===== src/rtl/clz_issue_if.sv =====
// Issue/writeback bundle between the control FSM, the CLZ unit and the register file.
// The clo_sel line exists only when CLZ_CLO_EN is defined.
interface clz_issue_if #(
  parameter int DATA_W = 32,
  parameter int ADDR_W = 5
);
  logic              start;
  logic [DATA_W-1:0] op_a;
  logic [ADDR_W-1:0] rd_idx;
  logic              abort;
  logic              busy;
  logic              done;
  logic [DATA_W-1:0] clz_data;
  logic              clz_strobe;
  logic [DATA_W-1:0] clz_result;
  logic              wb_en;
  logic [ADDR_W-1:0] wb_addr;
  logic [DATA_W-1:0] wb_data;
  logic              wb_ack;
`ifdef CLZ_CLO_EN
  logic              clo_sel;

  modport master (
    output start, op_a, rd_idx, abort, clz_result, wb_ack, clo_sel,
    input  busy, done, clz_data, clz_strobe, wb_en, wb_addr, wb_data
  );
  modport slave (
    input  start, op_a, rd_idx, abort, clz_result, wb_ack, clo_sel,
    output busy, done, clz_data, clz_strobe, wb_en, wb_addr, wb_data
  );
`else
  modport master (
    output start, op_a, rd_idx, abort, clz_result, wb_ack,
    input  busy, done, clz_data, clz_strobe, wb_en, wb_addr, wb_data
  );
  modport slave (
    input  start, op_a, rd_idx, abort, clz_result, wb_ack,
    output busy, done, clz_data, clz_strobe, wb_en, wb_addr, wb_data
  );
`endif
endinterface


===== src/rtl/clz_issue_ctrl.sv =====
// Sequences one CLZ operation: latch operand, setup, strobe, wait, capture, writeback.
// Optional CLZ_CLO_EN: clo_sel inverts the stored operand to count leading ones.
module clz_issue_ctrl #(
  parameter int DATA_W   = 32,
  parameter int ADDR_W   = 5,
  parameter int WAIT_CYC = 1
) (
  input  logic clk,
  input  logic rst_n,
  clz_issue_if.slave bus
);

  typedef enum logic [2:0] {IDLE, DRIVE, STROBE, WAIT, WB} state_t;

  localparam logic [3:0] WAIT_LD = 4'(WAIT_CYC);

  state_t            state_q, state_d;
  logic [DATA_W-1:0] opnd_q, opnd_d;
  logic [DATA_W-1:0] data_q, data_d;
  logic [ADDR_W-1:0] addr_q, addr_d;
  logic [3:0]        cnt_q, cnt_d;
  logic              strobe_q, strobe_d;
  logic              wb_en_q, wb_en_d;
  logic              done_q, done_d;

  logic              flush, accept, last_wait;
  logic [DATA_W-1:0] op_in;

  // Abort only matters once an operation is in flight; it also vetoes a same-cycle start.
  assign flush     = bus.abort && (state_q != IDLE);
  assign accept    = (state_q == IDLE) && bus.start && !bus.abort;
  assign last_wait = (state_q == WAIT) && (cnt_q <= 4'd1);

`ifdef CLZ_CLO_EN
  assign op_in = bus.clo_sel ? ~bus.op_a : bus.op_a;
`else
  assign op_in = bus.op_a;
`endif

  always_ff @(posedge clk or negedge rst_n) begin
    if (!rst_n) begin
      state_q  <= IDLE;
      opnd_q   <= '0;
      data_q   <= '0;
      addr_q   <= '0;
      cnt_q    <= '0;
      strobe_q <= 1'b0;
      wb_en_q  <= 1'b0;
      done_q   <= 1'b0;
    end else begin
      state_q  <= state_d;
      opnd_q   <= opnd_d;
      data_q   <= data_d;
      addr_q   <= addr_d;
      cnt_q    <= cnt_d;
      strobe_q <= strobe_d;
      wb_en_q  <= wb_en_d;
      done_q   <= done_d;
    end
  end

  always_comb begin
    state_d = state_q;
    case (state_q)
      IDLE:    if (accept) state_d = DRIVE;
      DRIVE:   state_d = STROBE;
      STROBE:  state_d = WAIT;
      WAIT:    if (last_wait) state_d = (addr_q != '0) ? WB : IDLE;
      WB:      if (bus.wb_ack) state_d = IDLE;
      default: state_d = IDLE;
    endcase
    if (flush) state_d = IDLE;
  end

  always_comb begin
    opnd_d = opnd_q;
    addr_d = addr_q;
    data_d = data_q;
    cnt_d  = cnt_q;
    if (accept) begin
      opnd_d = op_in;
      addr_d = bus.rd_idx;
    end
    if (flush)
      cnt_d = '0;
    else if (state_q == STROBE)
      cnt_d = WAIT_LD;
    else if (state_q == WAIT)
      cnt_d = cnt_q - 4'd1;
    if (last_wait && !flush) data_d = bus.clz_result;
    // Strobe and wb_en are registered from the upcoming state so they align with it.
    strobe_d = (state_d == STROBE);
    wb_en_d  = (state_d == WB);
    done_d   = !flush && ((last_wait && addr_q == '0) ||
                          (state_q == WB && bus.wb_ack));
  end

  assign bus.busy       = (state_q != IDLE);
  assign bus.done       = done_q;
  assign bus.clz_data   = opnd_q;
  assign bus.clz_strobe = strobe_q && !flush;
  assign bus.wb_en      = wb_en_q && !flush;
  assign bus.wb_addr    = addr_q;
  assign bus.wb_data    = data_q;

endmodule


===== src/flat_wrapper.sv =====
// flat-port wrapper written by rule: the top's interface ports become plain ports
module clz_issue_ctrl_flat 
#(
  parameter int DATA_W   = 32,
  parameter int ADDR_W   = 5,
  parameter int WAIT_CYC = 1
)
  (clk, rst_n, bus_start, bus_op_a, bus_rd_idx, bus_abort, bus_clz_result, bus_wb_ack, bus_busy, bus_done, bus_clz_data, bus_clz_strobe, bus_wb_en, bus_wb_addr, bus_wb_data);
  clz_issue_if #(.DATA_W(DATA_W), .ADDR_W(ADDR_W)) bus_i ();
  input  logic clk;
  input  logic rst_n;
  input wire logic [$bits(bus_i.start)-1:0] bus_start;
  input wire logic [$bits(bus_i.op_a)-1:0] bus_op_a;
  input wire logic [$bits(bus_i.rd_idx)-1:0] bus_rd_idx;
  input wire logic [$bits(bus_i.abort)-1:0] bus_abort;
  input wire logic [$bits(bus_i.clz_result)-1:0] bus_clz_result;
  input wire logic [$bits(bus_i.wb_ack)-1:0] bus_wb_ack;
  output wire logic [$bits(bus_i.busy)-1:0] bus_busy;
  output wire logic [$bits(bus_i.done)-1:0] bus_done;
  output wire logic [$bits(bus_i.clz_data)-1:0] bus_clz_data;
  output wire logic [$bits(bus_i.clz_strobe)-1:0] bus_clz_strobe;
  output wire logic [$bits(bus_i.wb_en)-1:0] bus_wb_en;
  output wire logic [$bits(bus_i.wb_addr)-1:0] bus_wb_addr;
  output wire logic [$bits(bus_i.wb_data)-1:0] bus_wb_data;
  assign bus_i.start = bus_start;
  assign bus_i.op_a = bus_op_a;
  assign bus_i.rd_idx = bus_rd_idx;
  assign bus_i.abort = bus_abort;
  assign bus_i.clz_result = bus_clz_result;
  assign bus_i.wb_ack = bus_wb_ack;
  assign bus_busy = bus_i.busy;
  assign bus_done = bus_i.done;
  assign bus_clz_data = bus_i.clz_data;
  assign bus_clz_strobe = bus_i.clz_strobe;
  assign bus_wb_en = bus_i.wb_en;
  assign bus_wb_addr = bus_i.wb_addr;
  assign bus_wb_data = bus_i.wb_data;
  clz_issue_ctrl #(.DATA_W(DATA_W), .ADDR_W(ADDR_W), .WAIT_CYC(WAIT_CYC)) u_core (.clk(clk), .rst_n(rst_n), .bus(bus_i));
endmodule

===== config.mk =====
export PLATFORM = ihp-sg13g2
export DESIGN_NAME = clz_issue_ctrl_flat
export DESIGN_NICKNAME = d
export VERILOG_FILES = /design/src/rtl/clz_issue_if.sv /design/src/rtl/clz_issue_ctrl.sv /design/src/flat_wrapper.sv
export SDC_FILE = /design/constraint.sdc
export NUM_CORES = 1
export LEC_CHECK = 0
export ABC_AREA = 1
export ABC_CLOCK_PERIOD_IN_PS = 900
export BUFFER_PORTS_ARGS = -buffer_cell sg13g2_buf_2
export CAP_MARGIN = 0
export CORE_AREA = 24 24 223 147
export CTS_CLUSTER_SIZE = 7
export DETAILED_ROUTE_END_ITERATION = 8
export DIE_AREA = 0 0 247 171
export SETUP_SLACK_MARGIN = 0.1
export SLEW_MARGIN = 20
export SYNTH_ARGS = -nofsm -noshare
export SYNTH_HDL_FRONTEND = slang
export SYNTH_SLANG_ARGS = --single-unit

===== constraint.sdc =====
create_clock -name clk -period 0.9 [get_ports clk]
set_input_delay 0.225 -clock clk [delete_from_list [all_inputs] [get_ports clk]]
set_output_delay 0.225 -clock clk [all_outputs]
set_load 0.005 [all_outputs]

== Word level (Yosys, flattened, before mapping) ==
Index checks and enable logic that the tools add are counted.

* Bits in registers: 79
* Input bits: 74
* Output and inout bits: 73
* Logic and storage cells: 43

* Add/sub/neg operators: 1
* Magnitude comparators: 1
* Eq/ne operators: 6
* Muxes and demuxes: 9
* Reductions and logical operators: 18

{| class="wikitable"
|+ Operators with widths
! kind !! count
|-
| 2-to-1 mux 3 bit || 5
|-
| case mux 3 bit (5 select lines) || 1
|-
| 2-to-1 mux 4 bit || 3
|-
| logical AND 1 bit || 10
|-
| equality test 3 x 2 -> 1 bit (second input constant) || 3
|-
| equality test 3 bit (second input constant) || 2
|-
| nonzero test 3 bit || 2
|-
| logical NOT 5 bit || 1
|-
| nonzero test 5 bit || 1
|-
| <= comparator 4 x 1 -> 1 bit (second input constant) || 1
|-
| subtractor 4 x 1 -> 4 bit (second input constant) || 1
|-
| equality test 3 x 1 -> 1 bit (second input constant) || 1
|-
| logical NOT 3 bit || 1
|-
| logical NOT 1 bit || 2
|-
| logical OR 1 bit || 1
|}

== Depth between registers and ports, before layout ==
Gate-level depths: netlist of the first run.

* Depth after elaboration: 7
* Mapped depth: 9

== Worst setup path after synthesis of the first run ==
Ideal clock, no wire load.

* Path type: register -> register
* Start point: reg u_core.state_q[1]
* End point: reg u_core.data_q[10], in the netlist u_core.bus.wb_data[10]
* Library setup time: 0.121 ns
* Arrival: 0.741 ns
* Path slack: 0.038 ns
* Cell stages (with the launch flop): 10
* Buffers on the path: 2
* Period minus slack after synthesis: 0.862 ns
* Cell sequence: dfrbpq_1 -> nand2_2 -> inv_2 -> nand2_2 -> nor2_2 -> nand2_2 -> buf_4 -> buf_4 -> nand2_1 -> o21ai_1

* Cells in the longest elaborated chain, start to end: 4
* Elaborated cells on any way between the ends: 6
* Classes of those cells: eq/ne (1); reduce/logical (5)

{| class="wikitable"
|+ Ends and longest elaborated chain
! element !! line !! RTL
|-
| start, declared || clz_issue_ctrl.sv:17 || <nowiki>state_t state_q, state_d;</nowiki>
|-
| start signal, assigned || clz_issue_ctrl.sv:51 || <nowiki>state_q <= state_d;</nowiki>
|-
| nonzero test 3 bit || clz_issue_ctrl.sv:30 || <nowiki>assign flush = bus.abort && (state_q != IDLE);</nowiki>
|-
| logical AND 1 bit || clz_issue_ctrl.sv:30 ||
|-
| logical NOT 1 bit || clz_issue_ctrl.sv:90 || <nowiki>if (last_wait && !flush) data_d = bus.clz_result;</nowiki>
|-
| logical AND 1 bit * || clz_issue_ctrl.sv:90 ||
|-
| end signal, assigned || clz_issue_ctrl.sv:53 || <nowiki>data_q <= data_d;</nowiki>
|-
| end, declared || clz_issue_ctrl.sv:19 || <nowiki>logic [DATA_W-1:0] data_q, data_d;</nowiki>
|}

Mark *: on every way between the ends. The rest lies on a longest branch, timed or not.
A chain may end at the register's enable or synchronous reset.

== Worst setup path after layout of the first run ==
* Start point: reg u_core.state_q[0]
* End point: out bus_busy

* Cells in the longest elaborated chain, start to end: 1

{| class="wikitable"
|+ Ends and longest elaborated chain
! element !! line !! RTL
|-
| nonzero test 3 bit || clz_issue_ctrl.sv:98 || <nowiki>assign bus.busy = (state_q != IDLE);</nowiki>
|-
| end, declared || flat_wrapper.sv:18 || <nowiki>output wire logic [$bits(bus_i.busy)-1:0] bus_busy;</nowiki>
|}

No other way between the ends.

==> results of run 1 <==
## cells by family (layout without fill, tap and decap cells)
logic type                count (synthesis)  after routing  synth area share [%]
muxes                                    35             35                  10.8
DFF                                      78             78                  65.1
buffers and inverters                    51            358                  6.77
and+or+nand+nor                          79             79                  11.0
xor gates and xnor gates                  2              2                 0.494
AOI/OAI and AO/OA                        38             38                  5.87
## state kept, by name, summed over array words and instances (netlist names)
name	flops
u_core.cnt_q	4
u_core.strobe_q	1
u_core.bus.clz_data	32
u_core.bus.wb_data	32
u_core.bus.done	1
u_core.bus.wb_addr	5
u_core.state_q	3
## per-stage QoR
step	setup TNS (ps)	utilization (%)	std cells	hold slack, ps	power, mW
detailed placement	-3160	32.4	467	281	10.3
finish	-8950	44.0	590	108	16.3
floorplan	0	-	283	275	8.43
CTS	-3850	41.2	562	86.3	15.3
global route	-14330	44.0	590	85.7	17.0
global placement	-2270	32.4	466	277	10.2
## cells in the mapped netlist
cell type   n
buf_2       2
nand2_1    47
mux2_1     35
o21ai_1    33
a21oi_1     5
nor2_2      1
nor3_1      2
xnor2_1     2
nand3_1     7
inv_2       2
nand3b_1    2
nor2_1     10
dfrbpq_1   78
buf_8       3
buf_4       6
nor2b_1     4
inv_1      38
nand2_2     4
nor3_2      2
## area by class of cell
class                      count  area [µm²]  share of cell area (%)
clock buffer                  30         844                    8.23
timing repair buffer         286        3490                    34.0
multi-input combinational    154        1780                    17.4
sequential                    78        3900                    38.0
inverter                      40         227                    2.21
clock inverter                 2        10.9                   0.106
## report_power, final
group | internal [mW] | total (mW) | switching, mW
combinational | 3.03 | 4.76 | 1.73
sequential | 6.89 | 7.53 | 0.638
clock | 2.82 | 4.02 | 1.20
total | 12.7 | 16.3 | 3.57
## worst max-delay path by stage
stage | end | slack [ps]
floorplan | u_core.bus.wb_data[10] | 70
global placement | u_core.bus.clz_data[20] | -70
detailed placement | u_core.bus.clz_data[21] | -80
CTS | bus_busy | -160
global route | u_core.bus.wb_data[2] | -230
finish | bus_busy | -160
## worst max-delay path, cell delays in order (launching register included)
cell and delay (ps):
dfrbpq_2 200, buf_2 80, nor2_2 70, nand2_2 60, buf_1 70, buf_2 70
## metal layers
metal   GRT usage (%)  vias up
Metal4         0.0628        2
Metal1              -     1579
Metal3           9.66       65
Metal2           11.1     1344
Metal5              0        -
## cells in the final DEF (no fill, tap or decap), drive strengths merged
| master | instances |
|---|---|
| buf | 316 |
| dfrbpq | 78 |
| nand2 | 51 |
| inv | 42 |
| mux2 | 35 |
| o21ai | 33 |
| nor2 | 11 |
| nand3 | 7 |
| a21oi | 5 |
| nor3 | 4 |
| nor2b | 4 |
| nand3b | 2 |
| xnor2 | 2 |
## what timing repair did
| action | in CTS | in global routing |
|---|---|---|
| setup endpoints to repair | 133 | 151 |
| gates resized for setup | 98 | 57 |
| pin swaps | 11 | 11 |
| setup buffers | 63 | 28 |
| hold endpoints to repair | 0 | 0 |
==> flow_metrics.py, run 1 <==
metrics = {
    "worst_setup_path": {
        "cp-end-kind": "output pin",
        "cp.arrival_ps": 840,
        "worstReg2RegStart": "u_core.state_q[1]",
        "crit_type": "reg2out",
        "path_max_fanout": 3,
        "startpoint": "u_core.state_q[0]",
        "worst_setup_path_start_kind": "flop",
        "r2r-end": "u_core.bus.clz_data[1]",
        "crit_required_ps": 670,
        "r2r_cells": 7,
        "r2r_slack_ps": -160,
    },
    "routing": {
        "drc": 0,
        "ant_nets": 0,
        "drt-metal2-wl_um": 8420,
        "viasPerCell": 5.07,
        "num_vias": 2990,
        "dr_wl_metal3_um": 8460,
        "firstDrtPassIters": 4,
        "wl_metal4_um": 288,
        "highest_layer": "Metal5",
        "routedWlPerCell_um": 29.1,
        "wirelength_um": 17200,
        "drt_iter0_drc": 110,
    },
    "synth": {
        "yosys.area.top_type": "dfrbpq_1",
        "syn_nets": 357,
        "ys_ff_latch": 78,
        "syn_inst": 283,
        "avgSynthCellArea_um2": 20.7,
        "yosys-top-cells-area": "dfrbpq_1, mux2_1, nand2_1",
        "yosysWarnings": 1,
        "yosysUniqueCellTypes": 19,
        "synth_top_area_share_pct": 65.1,
        "syn-cell-area_um2": 5870,
        "synth_seq_area_share_pct": 65.1,
    },
    "cells_and_area": {
        "area_delta_synth_final_pct": 74.6,
        "n_fill_cell": 1330,
        "fin_nets": 651,
        "drive_above_1_share_pct": 49.2,
        "antenna_cells": 0,
        "final_area_um2": 10300,
    },
    "run": {
        "cap_violations": 0,
    },
    "floorplan": {
        "rows": 31,
        "taps": 0,
        "core_area_um2": 23300,
        "io_pins": 147,
        "die_h_um": 171,
        "initial_core_util_pct": 25.2,
        "fp.dieW_um": 247,
        "die-area_um2": 42200,
    },
    "sta": {
        "hold_viol_final": 0,
        "slew_headroom_pct": 91.1,
        "setup_viol": 80,
        "worst_slack_ps": -160,
        "skew_ps": 4.60,
        "max_freq_mhz": 943,
        "rsz0062_at_grt": "yes",
        "period_needed_ps": 1060,
        "tightest_slew_ps": 223,
        "post-route-period-util_pct": 118,
        "drv_fanout": 1,
        "drv_slew": 0,
    },
    "hold_path": {
        "holdCritStartpoint": "bus_rd_idx[0]",
        "hold_end": "u_core.bus.wb_addr[0]",
        "min_path_cells": 3,
        "hp-class": "in2reg",
    },
    "power": {
        "p_leak_nw": 926,
        "vdd_ir_drop_max_mv": 13.9,
        "power_density_nw_per_um2": 1590,
    },
    "cts": {
        "cts.clk_slew.worst_paths_ps": 30,
        "clock_sinks": 78,
        "cts_hold_buf": 0,
        "cts_tree": "done",
        "cts_buffer_depth": 2,
        "cts-root-buf": "buf_8",
        "clk_latency_ps": 290,
        "cts_made_buffers": 17,
        "ctsHtreeMaxLevel": 4,
    },
    "placed_design": {
        "place_congestion": 0.593,
        "port_buffers": 146,
        "dpl_cell_area_um2": 7560,
        "hpwlAfterDp_um": 12600,
        "dp_slack_ps": -84.6,
    },
    "grt": {
        "grt_pass1_vias": 3160,
        "track_usage_pct": 5.18,
        "grt_pass1_wl_um": 24000,
        "grt_overflow": 0,
        "antenna_found_initial": 0,
        "grt_max_degree": 17,
    },
    "run_status": {
        "status": "complete, but fails checks",
        "violations": "fanout limit, setup timing",
    },
}
Power figures use the tool's default switching activity.
==> inputs of run 2 (changes only) <==
==> constraint.sdc (replaced) <==
create_clock -name clk -period 0.9 [get_ports clk]
set_input_delay 0 -clock clk [delete_from_list [all_inputs] [get_ports clk]]
set_output_delay 0 -clock clk [all_outputs]
set_load 0.005 [all_outputs]
==> run 2 against run 1 <==
Register-to-register slack better by 120 ps. The run still ends with fanout limit, setup timing unresolved. Largest cell class unchanged. Total power is 9.6% lower. Non-clock buffer count down 5. Clock power is essentially flat. Routed wire length fell by 4.5%. Clock-buffer cell count is the same. Critical path depth up 3.
==> flow_metrics.py, run 2 (same netlist as run 1, synthesis figures left out) <==
metrics = {
    "placed_design": {
        "place_congestion": 0.594,
        "dpl_cell_area_um2": 7550,
        "port_buffers": 146,
        "placed_cells": 461,
        "hpwlAfterDp_um": 12100,
    },
    "power": {
        "power.share.sequential_pct": 49.5,
        "internal_power_mw": 11.6,
        "pwr-share-comb_pct": 23.5,
        "p_leak_nw": 930,
        "p_sw_mw": 3.12,
        "p_clk_share_pct": 27.0,
        "vdd_ir_drop_max_mv": 15.1,
        "power_density_nw_per_um2": 1460,
        "p_sw_share_pct": 21.1,
    },
    "routing": {
        "dr_wl_metal3_um": 7940,
        "drt-metal2-wl_um": 8360,
        "ant_nets": 0,
        "highest_layer": "Metal4",
        "routedWlPerCell_um": 28.0,
        "wl_metal4_um": 106,
        "num_vias": 2933,
        "wirelength_um": 16400,
        "viasPerCell": 5.01,
        "drc": 0,
        "firstDrtPassIters": 4,
        "drt_iter0_drc": 83,
    },
    "grt": {
        "grt_pass1_vias": 3315,
        "antenna_found_initial": 0,
        "track_usage_pct": 5.20,
        "grt_overflow": 0,
        "grt_pass1_wl_um": 24200,
        "grt_max_degree": 17,
    },
    "cts": {
        "clock_sinks": 78,
        "cts.clk_slew.worst_paths_ps": 30,
        "ctsHtreeMaxLevel": 4,
        "cts_buffer_depth": 2,
        "cts_tree": "done",
        "clk_latency_ps": 290,
        "cts-root-buf": "buf_8",
        "cts_made_buffers": 17,
    },
    "cells_and_area": {
        "area_delta_synth_final_pct": 72.6,
        "final_cell_mix": "buf_2, dfrbpq_1, dlygate4sd3_1",
        "antenna_cells": 0,
        "final_common_cell": "buf_2",
        "n_fill_cell": 1335,
        "drive_above_1_share_pct": 39.0,
        "final_area_um2": 10100,
        "fin_nets": 646,
        "fin_cells": 585,
    },
    "run_status": {
        "status": "complete, but fails checks",
        "violations": "fanout limit, setup timing",
    },
    "sta": {
        "rsz0062_at_grt": "yes",
        "slew_headroom_pct": 90.6,
        "whs_ps": 31.2,
        "period_needed_ps": 936,
        "tns_ps": -226,
        "worst_slack_ps": -35.9,
        "skew_ps": 6.75,
        "hold_viol_final": 0,
        "setup_viol": 32,
        "post-route-period-util_pct": 104,
        "tightest_slew_ps": 237,
        "drv_fanout": 1,
        "drv_slew": 0,
        "max_freq_mhz": 1070,
    },
    "worst_setup_path": {
        "cp_top_family": "simple AND/OR/NAND/NOR gates",
        "crit_type": "reg2reg",
        "crit_path_frequent_cell": "nand2_2",
        "cp_slowest_cell": "dfrbpq_2",
        "cp-end-kind": "flop",
        "path_buf_inv": 3,
        "worst_setup_path_start_kind": "flop",
        "cp_slowest_stage_delay_ps": 210,
        "cp.arrival_ps": 1090,
        "path_max_fanout": 8,
        "path_cells": "nand2_2 > inv_2 > nand2_2 > nor2_2 > nand2_2 > buf_8 > buf_16 > o21ai_1",
        "crit_required_ps": 1050,
    },
    "floorplan": {
        "core_area_um2": 23300,
        "taps": 0,
        "rows": 31,
        "fp.dieW_um": 247,
        "die_h_um": 171,
        "initial_core_util_pct": 25.2,
        "io_pins": 147,
        "die-area_um2": 42200,
    },
    "hold_path": {
        "hp-class": "in2reg",
    },
    "run": {
        "cap_violations": 0,
    },
}
==> run 2: worst paths after layout <==
check                                       start                      to  slack (ps)  cells past startpoint
setup / recovery                u_core.state_q[1]  u_core.bus.wb_data[29]         -40                      8
setup reg to reg                u_core.state_q[1]  u_core.bus.wb_data[29]         -40                      8
hold / removal                          bus_abort       u_core.state_q[2]          30                      5
hold reg to reg            u_core.bus.wb_data[27]  u_core.bus.wb_data[27]         290                      2
min in group asynchronous                   rst_n   u_core.bus.wb_addr[2]         320                      2
max in group asynchronous                   rst_n  u_core.bus.clz_data[8]         250                      4
==> run 2: timing repair <==
action | in CTS | in global routing
hold buffers | 72 | 0
endpoints found under the hold margin | 73 | 0
setup buffers | 17 | 3
resized for setup | 38 | 12
endpoints found under the setup margin | 76 | 81
pin swaps | 9 | 7
==> run 2: stage by stage <==
step                      utilization (%)  power, mW  setup WS (ps)
after floorplan                         -       8.43           70.4
final                                43.5       14.7          -35.9
after detailed placement             32.4       10.3           1.14
after global routing                 43.5       15.4          -89.3
after global placement               32.4       10.2           11.8
after CTS                            43.0       14.8          -18.1
==> run 2: area by class of cell <==
class	count	area [µm²]	share of cell area, %
inverter	40	223	2.20
clock buffer	30	844	8.33
multi-input combinational	154	1730	17.1
timing repair buffer	281	3490	34.5
sequential	78	3830	37.8
clock inverter	2	10.9	0.107
==> run 2: metal layers <==
metal | up-vias | GRT usage (%)
Metal5 | - | 0
Metal1 | 1567 | -
Metal2 | 1336 | 11.9
Metal4 | 0 | 0
Metal3 | 30 | 9.23
==> run 2: worst reg2reg max path: cells and delay by family (launching register included) <==
| family | cells | stage delay (ps) |
|---|---|---|
| flops | 1 | 210 |
| compound gates | 1 | 100 |
| buf+inv | 3 | 250 |
| simple gates | 4 | 250 |
==> run 2: power groups by stage <==
stage | sequential (mW) | clock [mW] | combinational, mW
finish | 7.30 | 3.99 | 3.46
global route | 7.44 | 4.22 | 3.78
CTS | 7.30 | 4.07 | 3.40
detailed placement | 7.31 | 0 | 2.95
global placement | 7.30 | 0 | 2.90
floorplan | 7.23 | 0 | 1.20
==> inputs of run 3 (changes only) <==
--- a/config.mk
+++ b/config.mk
@@ -13,6 +13,7 @@
 export CTS_CLUSTER_SIZE = 7
 export DETAILED_ROUTE_END_ITERATION = 8
 export DIE_AREA = 0 0 247 171
+export MAX_ROUTING_LAYER = Metal4
 export SETUP_SLACK_MARGIN = 0.1
 export SLEW_MARGIN = 20
 export SYNTH_ARGS = -nofsm -noshare
==> run 3 against run 2 <==
The flow still finishes with violations (fanout limit, setup timing). Total power increased by 0.21%. Clock-buffer cell count unchanged. Clock power about the same. Final area decreased by 0.16%. Non-clock buffer count increased by 2. Utilization decreased by 0.070 points. Critical endpoint unchanged. Highest routed layer unchanged.
==> flow_metrics.py, run 3 (same netlist as run 1, synthesis figures left out) <==
metrics = {
    "worst_setup_path": {
        "cp_slowest_stage_delay_ps": 200,
        "crit_path_frequent_cell": "nand2_2",
        "path_buf_inv": 3,
        "cp_slowest_cell": "dfrbpq_2",
        "path_cells": "nand2_2 > inv_2 > nand2_2 > nor2_2 > nand2_2 > buf_8 > buf_16 > o21ai_1",
        "crit_type": "reg2reg",
        "cp-end-kind": "flop",
        "worst_setup_path_start_kind": "flop",
        "cp.arrival_ps": 1080,
        "cp_top_family": "simple AND/OR/NAND/NOR gates",
        "path_max_fanout": 8,
        "crit_required_ps": 1050,
    },
    "cts": {
        "cts.clk_slew.worst_paths_ps": 30,
        "ctsHtreeMaxLevel": 4,
        "clk_latency_ps": 290,
        "cts-root-buf": "buf_8",
        "cts_tree": "done",
        "clock_sinks": 78,
        "cts_buffer_depth": 2,
        "cts_made_buffers": 17,
    },
    "sta": {
        "period_needed_ps": 933,
        "skew_ps": 5.78,
        "worst_slack_ps": -33.2,
        "max_freq_mhz": 1070,
        "drv_fanout": 1,
        "hold_viol_final": 0,
        "slew_headroom_pct": 90.3,
        "drv_slew": 0,
        "tightest_slew_ps": 242,
        "setup_viol": 20,
        "post-route-period-util_pct": 104,
        "tns_ps": -144,
        "whs_ps": 42.9,
        "rsz0062_at_grt": "yes",
    },
    "placed_design": {
        "placed_cells": 461,
        "port_buffers": 146,
        "dpl_cell_area_um2": 7550,
        "hpwlAfterDp_um": 12100,
        "place_congestion": 0.747,
    },
    "run_status": {
        "violations": "fanout limit, setup timing",
        "status": "complete, but fails checks",
    },
    "cells_and_area": {
        "fin_cells": 587,
        "final_core_util_pct": 43.4,
        "antenna_cells": 0,
        "final_common_cell": "buf_2",
        "final_area_um2": 10100,
        "fin_nets": 648,
        "area_delta_synth_final_pct": 72.3,
        "drive_above_1_share_pct": 39.2,
        "final_cell_mix": "buf_2, dfrbpq_1, dlygate4sd3_1",
    },
    "grt": {
        "track_usage_pct": 7.25,
        "antenna_found_initial": 0,
        "grt_max_degree": 17,
        "grt_overflow": 0,
        "grt_pass1_vias": 3328,
        "grt_pass1_wl_um": 24300,
    },
    "floorplan": {
        "die-area_um2": 42200,
        "die_h_um": 171,
        "io_pins": 147,
        "fp.dieW_um": 247,
        "taps": 0,
        "rows": 31,
        "initial_core_util_pct": 25.2,
        "core_area_um2": 23300,
    },
    "power": {
        "vdd_ir_drop_max_mv": 15.1,
        "p_leak_nw": 929,
        "power_density_nw_per_um2": 1460,
    },
    "routing": {
        "viasPerCell": 5.00,
        "drt_iter0_drc": 94,
        "drc": 0,
        "wirelength_um": 16500,
        "num_vias": 2934,
        "firstDrtPassIters": 4,
        "routedWlPerCell_um": 28.1,
        "ant_nets": 0,
    },
    "hold_path": {
        "hp-class": "in2reg",
    },
    "run": {
        "cap_violations": 0,
    },
}
run 3: cell types whose count changed in the layout (fill, tap and decap cells not counted):
cell,delta
buf_1,+1
buf_2,+2
nand2_1,-1
buf_16,-1
nand2_2,+1
run 3: area by class of cell:
| class | count | area (µm²) |
|---|---|---|
| inverters | 40 | 223 |
| clock inverters | 2 | 10.9 |
| repair buffers | 283 | 3470 |
| flip-flops and latches | 78 | 3830 |
| clock buffers | 30 | 844 |
| multi-input cells | 154 | 1740 |
| fillers | 1341 | 13200 |
run 3: where the power goes:
group | switching (mW) | internal (mW) | total (mW)
Sequential | 0.572 | 6.73 | 7.30
Combinational | 1.40 | 2.08 | 3.48
Clock | 1.17 | 2.82 | 3.99
Total | 3.14 | 11.6 | 14.8
run 3: final timing paths:
path | from | end | slack, ps | depth (start not counted)
setup / recovery | u_core.state_q[0] | u_core.bus.wb_data[29] | -30 | 8
min in group asynchronous | rst_n | u_core.bus.wb_addr[2] | 320 | 2
max in group asynchronous | rst_n | u_core.bus.clz_data[2] | 250 | 4
setup reg to reg | u_core.state_q[0] | u_core.bus.wb_data[29] | -30 | 8
hold / removal | bus_abort | u_core.state_q[2] | 40 | 5
hold reg to reg | u_core.bus.wb_data[17] | u_core.bus.wb_data[17] | 290 | 2
run 3: what timing repair did:
item	4_1_cts	5_1_grt
endpoints found under the hold margin	73	0
gates resized for setup	38	12
pin swaps	9	8
setup buffers	17	5
hold buffers	72	0
setup endpoints to repair	76	81
run 3: per-stage QoR:
step	power, mW	worst slack [ps]
5_1_grt	15.5	-91.3
6_report	14.8	-33.2
2_1_floorplan	8.43	70.4
4_1_cts	14.8	-18.1
3_5_place_dp	10.3	1.14
3_3_place_gp	10.2	11.8
run 3: worst reg2reg max path, stage by stage, from the launching register on:
cell and delay, ps:
dfrbpq_2 200, nand2_2 60, inv_2 40, nand2_2 50, nor2_2 70, nand2_2 70, buf_8 120, buf_16 90
o21ai_1 100
run 3: metal layers:
layer   part of all wire [%]  vias up  global-route usage (%)  routed length, µm
Metal1                     -     1573                       -                  -
Metal2                    51     1332                    12.0               8390
Metal3                    48       29                    9.21               7900
Metal4                   1.0        0                       0                171
Metal5                     0        -                       -                  0
